File: config.mk
export PLATFORM = ihp-sg13g2
export DESIGN_NAME = stage_sequencer
export DESIGN_NICKNAME = d
export VERILOG_FILES = /design/src/rtl/simplerisc_seq_pkg.sv /design/src/rtl/stage_sequencer_ex_latency_counter.sv /design/src/rtl/stage_sequencer.sv
export SDC_FILE = /design/constraint.sdc
export NUM_CORES = 1
export LEC_CHECK = 0
export BUFFER_PORTS_ARGS = -buffer_cell sg13g2_buf_2
export CORE_AREA = 22 22 85 88
export DETAILED_ROUTE_END_ITERATION = 12
export DIE_AREA = 0 0 107 110
export SLEW_MARGIN = 15
export SYNTH_ARGS = -nofsm -noshare
export SYNTH_HDL_FRONTEND = slang
export SYNTH_SLANG_ARGS = --single-unit
export TNS_END_PERCENT = 50
File: constraint.sdc
create_clock -name clk -period 1.2 [get_ports clk]
set_input_delay 0.24 -clock clk [delete_from_list [all_inputs] [get_ports clk]]
set_output_delay 0.24 -clock clk [all_outputs]
set_load 0.02 [all_outputs]
File: src/rtl/simplerisc_seq_pkg.sv
// Shared types and constants for the multi-cycle stage sequencer.
// State encodings are fixed because the raw state is exported for debug.
package simplerisc_seq_pkg;

    typedef enum logic [2:0] {
        ST_IDLE = 3'd0,
        ST_IF   = 3'd1,
        ST_OF   = 3'd2,
        ST_EX   = 3'd3,
        ST_MA   = 3'd4,
        ST_WB   = 3'd5,
        ST_HALT = 3'd6
    } seq_state_e;

    localparam logic [4:0] OPC_HALT = 5'b11111;
    localparam int         EX_CNT_W = 4;

    // EX residency for the decoded instruction class; mul wins if both are set.
    function automatic logic [EX_CNT_W-1:0] ex_latency(input logic is_mul,
                                                       input logic is_div_or_mod,
                                                       input int   mul_lat,
                                                       input int   div_lat);
        if (is_mul) begin
            return EX_CNT_W'(mul_lat);
        end else if (is_div_or_mod) begin
            return EX_CNT_W'(div_lat);
        end
        return EX_CNT_W'(1);
    endfunction

endpackage

File: src/rtl/stage_sequencer_ex_latency_counter.sv
// Down-counter that sets how many cycles the sequencer stays in EX.
// Loaded on entry to EX; last_o marks the final EX cycle.
module ex_latency_counter
    import simplerisc_seq_pkg::*;
(
    input  logic                clk,
    input  logic                reset,
    input  logic                load_i,
    input  logic [EX_CNT_W-1:0] load_val_i,
    input  logic                dec_i,
    output logic                last_o
);

    logic [EX_CNT_W-1:0] cnt_q;
    logic [EX_CNT_W-1:0] cnt_d;

    always_comb begin
        cnt_d = cnt_q;
        if (load_i) begin
            cnt_d = load_val_i;
        end else if (dec_i && (cnt_q != '0)) begin
            cnt_d = cnt_q - 1'b1;
        end
    end

    always_ff @(posedge clk or negedge reset) begin
        if (!reset) begin
            cnt_q <= '0;
        end else begin
            cnt_q <= cnt_d;
        end
    end

    // A zero count is treated as final so EX can never lock up.
    assign last_o = (cnt_q <= EX_CNT_W'(1));

endmodule

File: src/rtl/stage_sequencer.sv
// IF/OF/EX/MA/WB sequencer for a non-pipelined core, with HALT as a sink state.
// Optional perf counters (instr_cnt, cycle_cnt) exist only with STAGE_SEQ_PERF_CNT_EN.
module stage_sequencer
    import simplerisc_seq_pkg::*;
#(
    parameter int MUL_LAT = 2,
    parameter int DIV_LAT = 8
) (
    input  logic        clk,
    input  logic        reset,
    input  logic        run,
    input  logic [4:0]  opcode,
    input  logic        isLd,
    input  logic        isSt,
    input  logic        isMul,
    input  logic        isDiv,
    input  logic        isMod,
    input  logic        mem_ready,
    output logic        if_en,
    output logic        of_en,
    output logic        ex_en,
    output logic        ma_en,
    output logic        wb_en,
    output logic        pc_we,
    output logic        busy,
    output logic        halted,
    output logic [2:0]  state
`ifdef STAGE_SEQ_PERF_CNT_EN
    ,
    output logic [31:0] instr_cnt,
    output logic [31:0] cycle_cnt
`endif
);

    seq_state_e          state_q;
    seq_state_e          state_d;
    logic                ex_load;
    logic                ex_dec;
    logic                ex_last;
    logic [EX_CNT_W-1:0] ex_lat;

    assign ex_lat = ex_latency(isMul, isDiv | isMod, MUL_LAT, DIV_LAT);

    always_comb begin
        state_d = state_q;
        ex_load = 1'b0;
        case (state_q)
            ST_IDLE: if (run) state_d = ST_IF;
            ST_IF:   state_d = ST_OF;
            ST_OF: begin
                if (opcode == OPC_HALT) begin
                    state_d = ST_HALT;
                end else begin
                    state_d = ST_EX;
                    ex_load = 1'b1;
                end
            end
            // isLd/isSt only matter on the last EX cycle.
            ST_EX:   if (ex_last) state_d = (isLd || isSt) ? ST_MA : ST_WB;
            ST_MA:   if (mem_ready) state_d = ST_WB;
            ST_WB:   state_d = run ? ST_IF : ST_IDLE;
            ST_HALT: state_d = ST_HALT;
            default: state_d = ST_IDLE;
        endcase
    end

    always_ff @(posedge clk or negedge reset) begin
        if (!reset) begin
            state_q <= ST_IDLE;
        end else begin
            state_q <= state_d;
        end
    end

    assign ex_dec = (state_q == ST_EX) && !ex_last;

    ex_latency_counter u_ex_cnt (
        .clk        (clk),
        .reset      (reset),
        .load_i     (ex_load),
        .load_val_i (ex_lat),
        .dec_i      (ex_dec),
        .last_o     (ex_last)
    );

    assign if_en  = (state_q == ST_IF);
    assign of_en  = (state_q == ST_OF);
    assign ex_en  = (state_q == ST_EX);
    assign ma_en  = (state_q == ST_MA);
    assign wb_en  = (state_q == ST_WB);
    assign pc_we  = (state_q == ST_WB);
    assign halted = (state_q == ST_HALT);
    assign busy   = (state_q != ST_IDLE) && (state_q != ST_HALT);
    assign state  = state_q;

`ifdef STAGE_SEQ_PERF_CNT_EN
    logic [31:0] instr_cnt_q;
    logic [31:0] cycle_cnt_q;

    always_ff @(posedge clk or negedge reset) begin
        if (!reset) begin
            instr_cnt_q <= '0;
            cycle_cnt_q <= '0;
        end else begin
            if (pc_we) instr_cnt_q <= instr_cnt_q + 32'd1;
            if (busy)  cycle_cnt_q <= cycle_cnt_q + 32'd1;
        end
    end

    assign instr_cnt = instr_cnt_q;
    assign cycle_cnt = cycle_cnt_q;
`endif

endmodule
# Yosys cells after proc, flatten, opt, wreduce, memory -nomap -nowiden
# Index checks and enable logic that the tools add are counted.
# word_totals
reg_bits	7
latchBits	0
mem_bits_rw	0
romBits	0
inputBits	14
output_inout_bits	11
wordCells	42
mem_count	0
# classes
add_sub_neg	1
multipliers	0
div_mod_pow	0
magnitude_cmp	1
eq_ne	11
shift	0
muxes	16
n_bitwise	1
n_reduce_logical	10
# ops
cell	count
$pmux W3 S7	1
$mux W4	5
$mux W3	4
$eq A3 B3 Y1 const B	3
$eq A3 B2 Y1 const B	2
$mux W1	6
$eq A5 B5 Y1 const B	1
$le A4 B1 Y1 const B	1
$ne A2 B2 Y1 const B	2
$reduce_bool A4 Y1	1
$sub A4 B1 Y4 const B	1
$eq A3 B1 Y1 const B	1
$logic_and A1 B1 Y1	3
$logic_not A3 Y1	1
$ne A3 B3 Y1 const B	1
$reduce_and A3 Y1	1
$reduce_bool A3 Y1	1
$ne A2 B1 Y1 const B	1
$reduce_bool A2 Y1	1
$logic_not A1 Y1	1
$logic_or A1 B1 Y1	1
$or A1 B1 Y1	1

# Longest topological paths before layout
# Gate-level depths: netlist of the first run.
# depth
depth_word	6
ltp_mapped	6
depth_no_buf	4

# By module
# Synthesis of the first run repeated with hierarchy kept, for this count alone.
# unflattened
cells_unflattened	65
area_unflattened_um2	883.5
# modules_own_cells
module	n_inst	cells_per_inst	area_per_inst_um2	seq_area_each_um2
stage_sequencer	1	38	480.7	147.0
ex_latency_counter	1	27	402.8	196.0

# Least setup slack after synthesis of the first run
# Ideal clock, no wire load.
# synth_path
kind	register -> output
startpoint	reg state_q[0], in the netlist state[0]
endpoint	out wb_en
arrival_time_ns	0.791
slack_ns	0.169
stages_incl_launch_ff	5
path_buffers	2
path_cell_list	dfrbpq_1 > buf_2 > nand2_1 > nor2_1 > buf_1
# synth_between
elab_chain_cells	1
# synth_lines
element	line_no	text
start, declared	stage_sequencer.sv:35	seq_state_e state_q;
start signal, assigned	stage_sequencer.sv:71	state_q <= state_d;
$eq A3 B3 Y1	-	
end, declared	stage_sequencer.sv:23	output logic wb_en,
# No other way between the ends.

# Worst setup path after layout of the first run
# layout_path
startpoint	reg state_q[0], in the netlist state[0]
endpoint	out of_en
# layout_between
elab_chain_cells	1
# layout_lines
element	line_no	text
$eq A3 B2 Y1	stage_sequencer.sv:87	assign of_en = (state_q == ST_OF);
end, declared	stage_sequencer.sv:20	output logic of_en,
# No other way between the ends.

==> flow_summary_export.csv, run 1 <==
group,metric,value,unit
grt,grt_max_degree,9,
setup_path,crit_path_start_kind,"register",
routing,drt-initial-drc-count,21,
timing,tns,0,ns
finish,utilization,0.273,
timing,rsz0062_at_grt,"no",
synth,syn_area,869,um2
power_and_ir_drop,ir_drop,7.49,mV
setup_path,r2r_slack,0.15,ns
synth,yosys_warnings,1,
synth,ys_seq_area_frac,0.395,
synth,synth_fp_nets,70,
job,maxCapViolations,0,
timing,max_freq,926,MHz
floorplan,nWellTaps,0,
clock_network,worstSkewPairLatency,0.15,ns
finish,layout_commonest_cell,"buf_2",
setup_path,r2r_start,"state[0]",
setup_path,arrival,0.84,ns
timing,finalSetupViolCount,0,
routing,wl,2020,um
timing,worst_pin_slew,0.241,ns
clock_network,cts.sink_count,7,
clock_network,cts_resized,0,
synth,synthTopCellsByArea,"dfrbpq_1 39%, mux2_1 6.3%, nor3_1 5.2%, o21ai_1 5.2%, nor2_1 4.2%",
clock_network,clk_pin_slew,0.05,ns
synth,avgSynthCellArea,15.5,um2
setup_path,endpoint_kind,"output pin",
grt,grt_pass1_vias,471,
grt,gr-usage-all-layers,0.0264,
timing,whs,0.292,ns
clock_network,cts_tree,"built",
finish,area_growth,26.9,%
timing,skew,0.00227,ns
placement,port_buffers,24,
hold_path,hold_depth,2,
setup_path,path_class,"register to output pin",
timing,period_needed,1.08,ns
placement,dp_hpwl,1720,um
routing,dr.pass1.iters,3,
setup_path,reg2reg_depth,5,
hold_path,whs_endpoint,"u_ex_cnt.cnt_q[1]",
grt,grt_pass1_wl,3170,um
floorplan,initial_core_util,0.215,
setup_path,r2r_end,"u_ex_cnt.cnt_q[3]",
routing,drc_errors,0,
routing,viasPerCell,5.27,
clock_network,clockBufferDepth,2,
hold_path,hp-start,"isMul",
grt,overflow,0,
routing,ant_nets,0,
finish,diodes,0,
clock_network,holdBufCountCts,0,
routing,wire_per_inst,23.8,um
placement,routabilityCongestion,0.511,
setup_path,worst_setup_path_startpoint,"state[0]",
floorplan,io_pins,25,
finish,final_cell_mix,"28 x buf_2, 7 x dfrbpq_1, 5 x nor3_1, 5 x nor2_1, 5 x o21ai_1",
floorplan,fp.dieW,107,um
synth,yosysTopAreaCell,"dfrbpq_1",
finish,drive_gt1_frac,0.365,
floorplan,core,4040,um2
synth,synth_seq_cells,7,
timing,timing.final.crit_share,0.900,
synth,yosys_most_used_dff,"dfrbpq_1",
clock_network,h-tree-depth,1,
placement,dp_cells,81,
setup_path,critPathRequiredTime,0.96,ns
clock_network,cts_buffers,3,
floorplan,die_y,110,um
clock_network,cts_setup_buffers,0,
setup_path,crit_path_max_fanout,8,
timing,maxSlewHeadroom,0.904,
finish,final_nets,100,
synth,syn_inst,56,
synth,synth_top_area_frac,0.395,
floorplan,rows,17,
power_and_ir_drop,power_density,1160,nW/um2
timing,drv_fanout,0,
routing,vias,448,
finish,instances_no_fill,85,
hold_path,min_path_type,"input pin to register",
grt,antenna_found_initial,0,
status,status,"complete, no violations",
floorplan,dieArea,11800,um2
timing,hold_viol,0,
power_and_ir_drop,p_leak,189,nW
timing,drv_slew,0,
clock_network,root_buffer,"buf_2",
synth,yosysUniqueCellTypes,25,
## synthesized netlist by cell type (2+ instances only)
cell / instances
nand2_1: 4
nor3_2: 2
a21oi_1: 2
nor3_1: 5
and2_1: 2
o21ai_1: 5
nand2b_1: 3
xor2_1: 2
mux2_1: 3
nor2_1: 5
dfrbpq_1: 7
inv_1: 3
## cells by family (layout without fill, tap and decap cells)
family | Yosys count | after routing | synth area share
compound gates | 9 | 9 | 0.100
xor+xnor | 3 | 3 | 0.0501
buf+inv | 7 | 36 | 0.0814
flops | 7 | 7 | 0.395
mux | 3 | 3 | 0.0626
simple gates | 27 | 27 | 0.311
## power by group
| group | internal, mW | switching [mW] |
|---|---|---|
| registers | 0.471 | 0.0602 |
| clock network | 0.0518 | 0.0530 |
| logic | 0.285 | 0.357 |
| total | 0.808 | 0.470 |
## cell type report
| cell class | instances | area [um2] |
|---|---|---|
| clock buffers | 3 | 27.2 |
| clock inverters | 1 | 5.44 |
| fillers | 277 | 2940 |
| inverters | 3 | 16.3 |
| multi-input cells | 42 | 455 |
| flip-flops and latches | 7 | 343 |
| repair buffers | 29 | 256 |
## flip-flops by register name (all words and copies together) (netlist names)
register	count
u_ex_cnt.cnt_q	4
state	3
## critical path: stages, from the launching register on
cell and delay, ns:
dfrbpq_1 0.18, buf_1 0.13, buf_1 0.14, nor3_2 0.11, buf_2 0.12
## routing by layer
layer / wire length (um) / global-route usage / vias up
Metal5: 0 / 0 / -
Metal4: 0 / 0 / 0
Metal3: 844 / 0.0427 / 0
Metal2: 1180 / 0.0654 / 195
Metal1: - / - / 253
## worst max path at each step
stage | end | slack (ns)
3_5_place_dp | u_ex_cnt.cnt_q[1] | 0.17
3_3_place_gp | u_ex_cnt.cnt_q[1] | 0.18
2_1_floorplan | wb_en | 0.17
6_report | of_en | 0.12
4_1_cts | ma_en | 0.03
5_1_grt | halted | 0.03
## per-stage QoR
stage / setup WS (ns) / power (mW) / instance area, um2
5_1_grt: 0.0304 / 1.37 / 1100
4_1_cts: 0.0309 / 1.29 / 1100
2_1_floorplan: 0.169 / 0.994 / 869
6_report: 0.121 / 1.28 / 1100
3_3_place_gp: 0.177 / 1.17 / 1070
3_5_place_dp: 0.166 / 1.18 / 1070
(Power assumes the default switching activity.)
==> run 2, diff against run 1 <==
Settings changed: ABC_AREA set to 1, BUFFER_PORTS_ARGS -buffer_cell sg13g2_buf_2 to unset, DONT_BUFFER_PORTS set to 1.
==> flow_summary_export.csv, run 2 <==
group,metric,value,unit
status,status,"complete, no violations",
timing,skew,0.00532,ns
clock_network,cts_buffers,3,
synth,yosysTopAreaCell,"dfrbpq_1",
clock_network,h-tree-depth,1,
clock_network,root_buffer,"buf_2",
finish,drive_gt1_frac,0.202,
power_and_ir_drop,power,1.33,mW
setup_path,r2r_end,"u_ex_cnt.cnt_q[3]",
floorplan,core,4040,um2
synth,synth_common_cells,"14 x nand2_1, 11 x nor2_1, 9 x inv_1",
clock_network,worstSkewPairLatency,0.16,ns
clock_network,cts_tree,"built",
grt,grt_pass1_wl,3540,um
timing,whs,0.174,ns
timing,finalSetupViolCount,0,
floorplan,nWellTaps,0,
power_and_ir_drop,p_leak,190,nW
grt,grt_pass1_vias,545,
finish,diodes,0,
finish,instances_no_fill,89,
synth,synthTopCellsByArea,"dfrbpq_1 35%, nand2_1 10%, nor2_1 8.2%, a21oi_1 7.5%, nand3_1 7.5%",
power_and_ir_drop,power_density,1270,nW/um2
synth,synth_seq_cells,7,
timing,max_freq,892,MHz
grt,grt_use_metal4,0,
finish,final_nets,104,
timing,tns,0,ns
synth,ys_seq_area_frac,0.353,
setup_path,crit_path_max_fanout,7,
clock_network,clk_pin_slew,0.05,ns
routing,drc_errors,0,
setup_path,r2r_start,"state[0]",
synth,yosysMostFrequentCell,"nand2_1",
grt,grt_max_degree,9,
routing,dr.pass1.iters,4,
synth,syn_inst,80,
grt,gr-usage-all-layers,0.0283,
placement,dp_hpwl,1840,um
timing,drv_slew,0,
routing,viasPerCell,5.49,
synth,syn_area,973,um2
setup_path,r2r_slack,0.26,ns
routing,drt-initial-drc-count,31,
power_and_ir_drop,power.share.combinational,0.455,
finish,utilization,0.259,
synth,synth_fp_nets,94,
routing,ant_nets,0,
power_and_ir_drop,p_sw,0.570,mW
job,maxCapViolations,0,
synth,yosys_most_used_dff,"dfrbpq_1",
floorplan,io_pins,25,
finish,largest_reg_flops,4,
grt,antenna_found_initial,0,
floorplan,dieArea,11800,um2
setup_path,arrival,0.88,ns
synth,yosysUniqueCellTypes,18,
setup_path,crit_path_start_kind,"register",
setup_path,critPathRequiredTime,0.96,ns
synth,synth_top_area_frac,0.353,
grt,grt_util_metal2,0.0682,
floorplan,initial_core_util,0.241,
finish,layout_commonest_cell,"nand2_1",
timing,worst_pin_slew,0.233,ns
placement,routabilityCongestion,0.511,
synth,yosys_warnings,1,
clock_network,clockBufferDepth,2,
floorplan,fp.dieW,107,um
routing,wire_per_inst,24.3,um
finish,final_cell_mix,"14 x nand2_1, 11 x nor2_1, 10 x inv_1",
timing,rsz0062_at_grt,"no",
power_and_ir_drop,ir_drop,4.30,mV
floorplan,die_y,110,um
setup_path,endpoint_kind,"output pin",
setup_path,path_class,"register to output pin",
routing,wl,2160,um
finish,area_growth,7.46,%
routing,vias,489,
power_and_ir_drop,internal_power,0.760,mW
clock_network,cts.sink_count,7,
power_and_ir_drop,p_sw_frac,0.428,
placement,dp_cells,85,
setup_path,reg2reg_depth,8,
clock_network,cts_setup_buffers,0,
power_and_ir_drop,pwr-share-seq,0.462,
timing,hold_viol,0,
timing,drv_fanout,0,
timing,timing.final.crit_share,0.934,
timing,period_needed,1.12,ns
finish,regMostFlops,"u_ex_cnt.cnt_q",
grt,metal3_usage,0.0471,
placement,port_buffers,0,
power_and_ir_drop,p_clk_frac,0.083,
grt,overflow,0,
timing,maxSlewHeadroom,0.907,
synth,avgSynthCellArea,12.2,um2
grt,busiest_layer,"Metal2",
hold_path,min_path_type,"input pin to async pin",
floorplan,rows,17,
[run 2: cell types whose count changed after synthesis, moves of 3 or more]
| cell | change |
|---|---|
| a21oi_1 | +6 |
| inv_1 | +6 |
| mux2_1 | -3 |
| nand2_1 | +10 |
| nand2_2 | +6 |
| nand2b_1 | -3 |
| nand3_1 | +8 |
| nor2_1 | +6 |
| o21ai_1 | -4 |
[run 2: final cells by class]
| type | count | area, um2 |
|---|---|---|
| clock buffer | 3 | 27.2 |
| clock inverter | 1 | 5.44 |
| fill | 292 | 3000 |
| inverter | 13 | 99.8 |
| multi-input combinational | 59 | 523 |
| sequential | 7 | 347 |
| timing repair buffer | 6 | 43.5 |
[run 2: power by group through the flow]
stage / combinational [mW] / sequential [mW] / clock, mW
floorplan: 0.485 / 0.587 / 0
global placement: 0.593 / 0.609 / 0
detailed placement: 0.608 / 0.613 / 0
CTS: 0.612 / 0.610 / 0.114
global route: 0.703 / 0.628 / 0.125
finish: 0.605 / 0.614 / 0.111
[run 2: worst max path at each step]
stage / start / to / slack [ns] / cells past startpoint
floorplan: state[2] / wb_en / 0.13 / 3
global placement: state[0] / busy / 0.25 / 4
detailed placement: state[2] / wb_en / 0.22 / 3
CTS: state[2] / wb_en / 0.03 / 3
global route: state[0] / pc_we / 0.01 / 3
finish: state[0] / pc_we / 0.08 / 3
[run 2: metrics by stage]
step / setup WS [ns] / instance area, um2
3_3_place_gp: 0.250 / 1010
5_1_grt: 0.0126 / 1050
4_1_cts: 0.0331 / 1040
6_report: 0.0791 / 1050
2_1_floorplan: 0.128 / 973
3_5_place_dp: 0.217 / 1010
[run 2: logic make-up (layout without fill, tap and decap cells)]
logic type	after synthesis	count (layout)	synth area share
AOI/OAI and AO/OA	9	9	0.0840
xor gates and xnor gates	1	1	0.0149
buffers and inverters	14	23	0.110
DFF	7	7	0.353
and+or+nand+nor	49	49	0.438
[run 2: critical path, stage by stage (launching register included)]
cell and delay, ns:
dfrbpq_1 0.33, inv_8 0.06, nor3_1 0.12, buf_1 0.21
[run 2: metal layers]
metal   part of all wire  vias to the layer above  routed length, um
Metal5                 0                        -                  0
Metal4                 0                        0                  0
Metal3              0.46                        0                994
Metal2              0.54                      212               1170
Metal1                 -                      277                  -
[run 2: timing repair]
action	CTS	global route
hold buffers	0	0
setup endpoints to repair	0	3
endpoints found under the hold margin	0	0
resized for setup	0	2
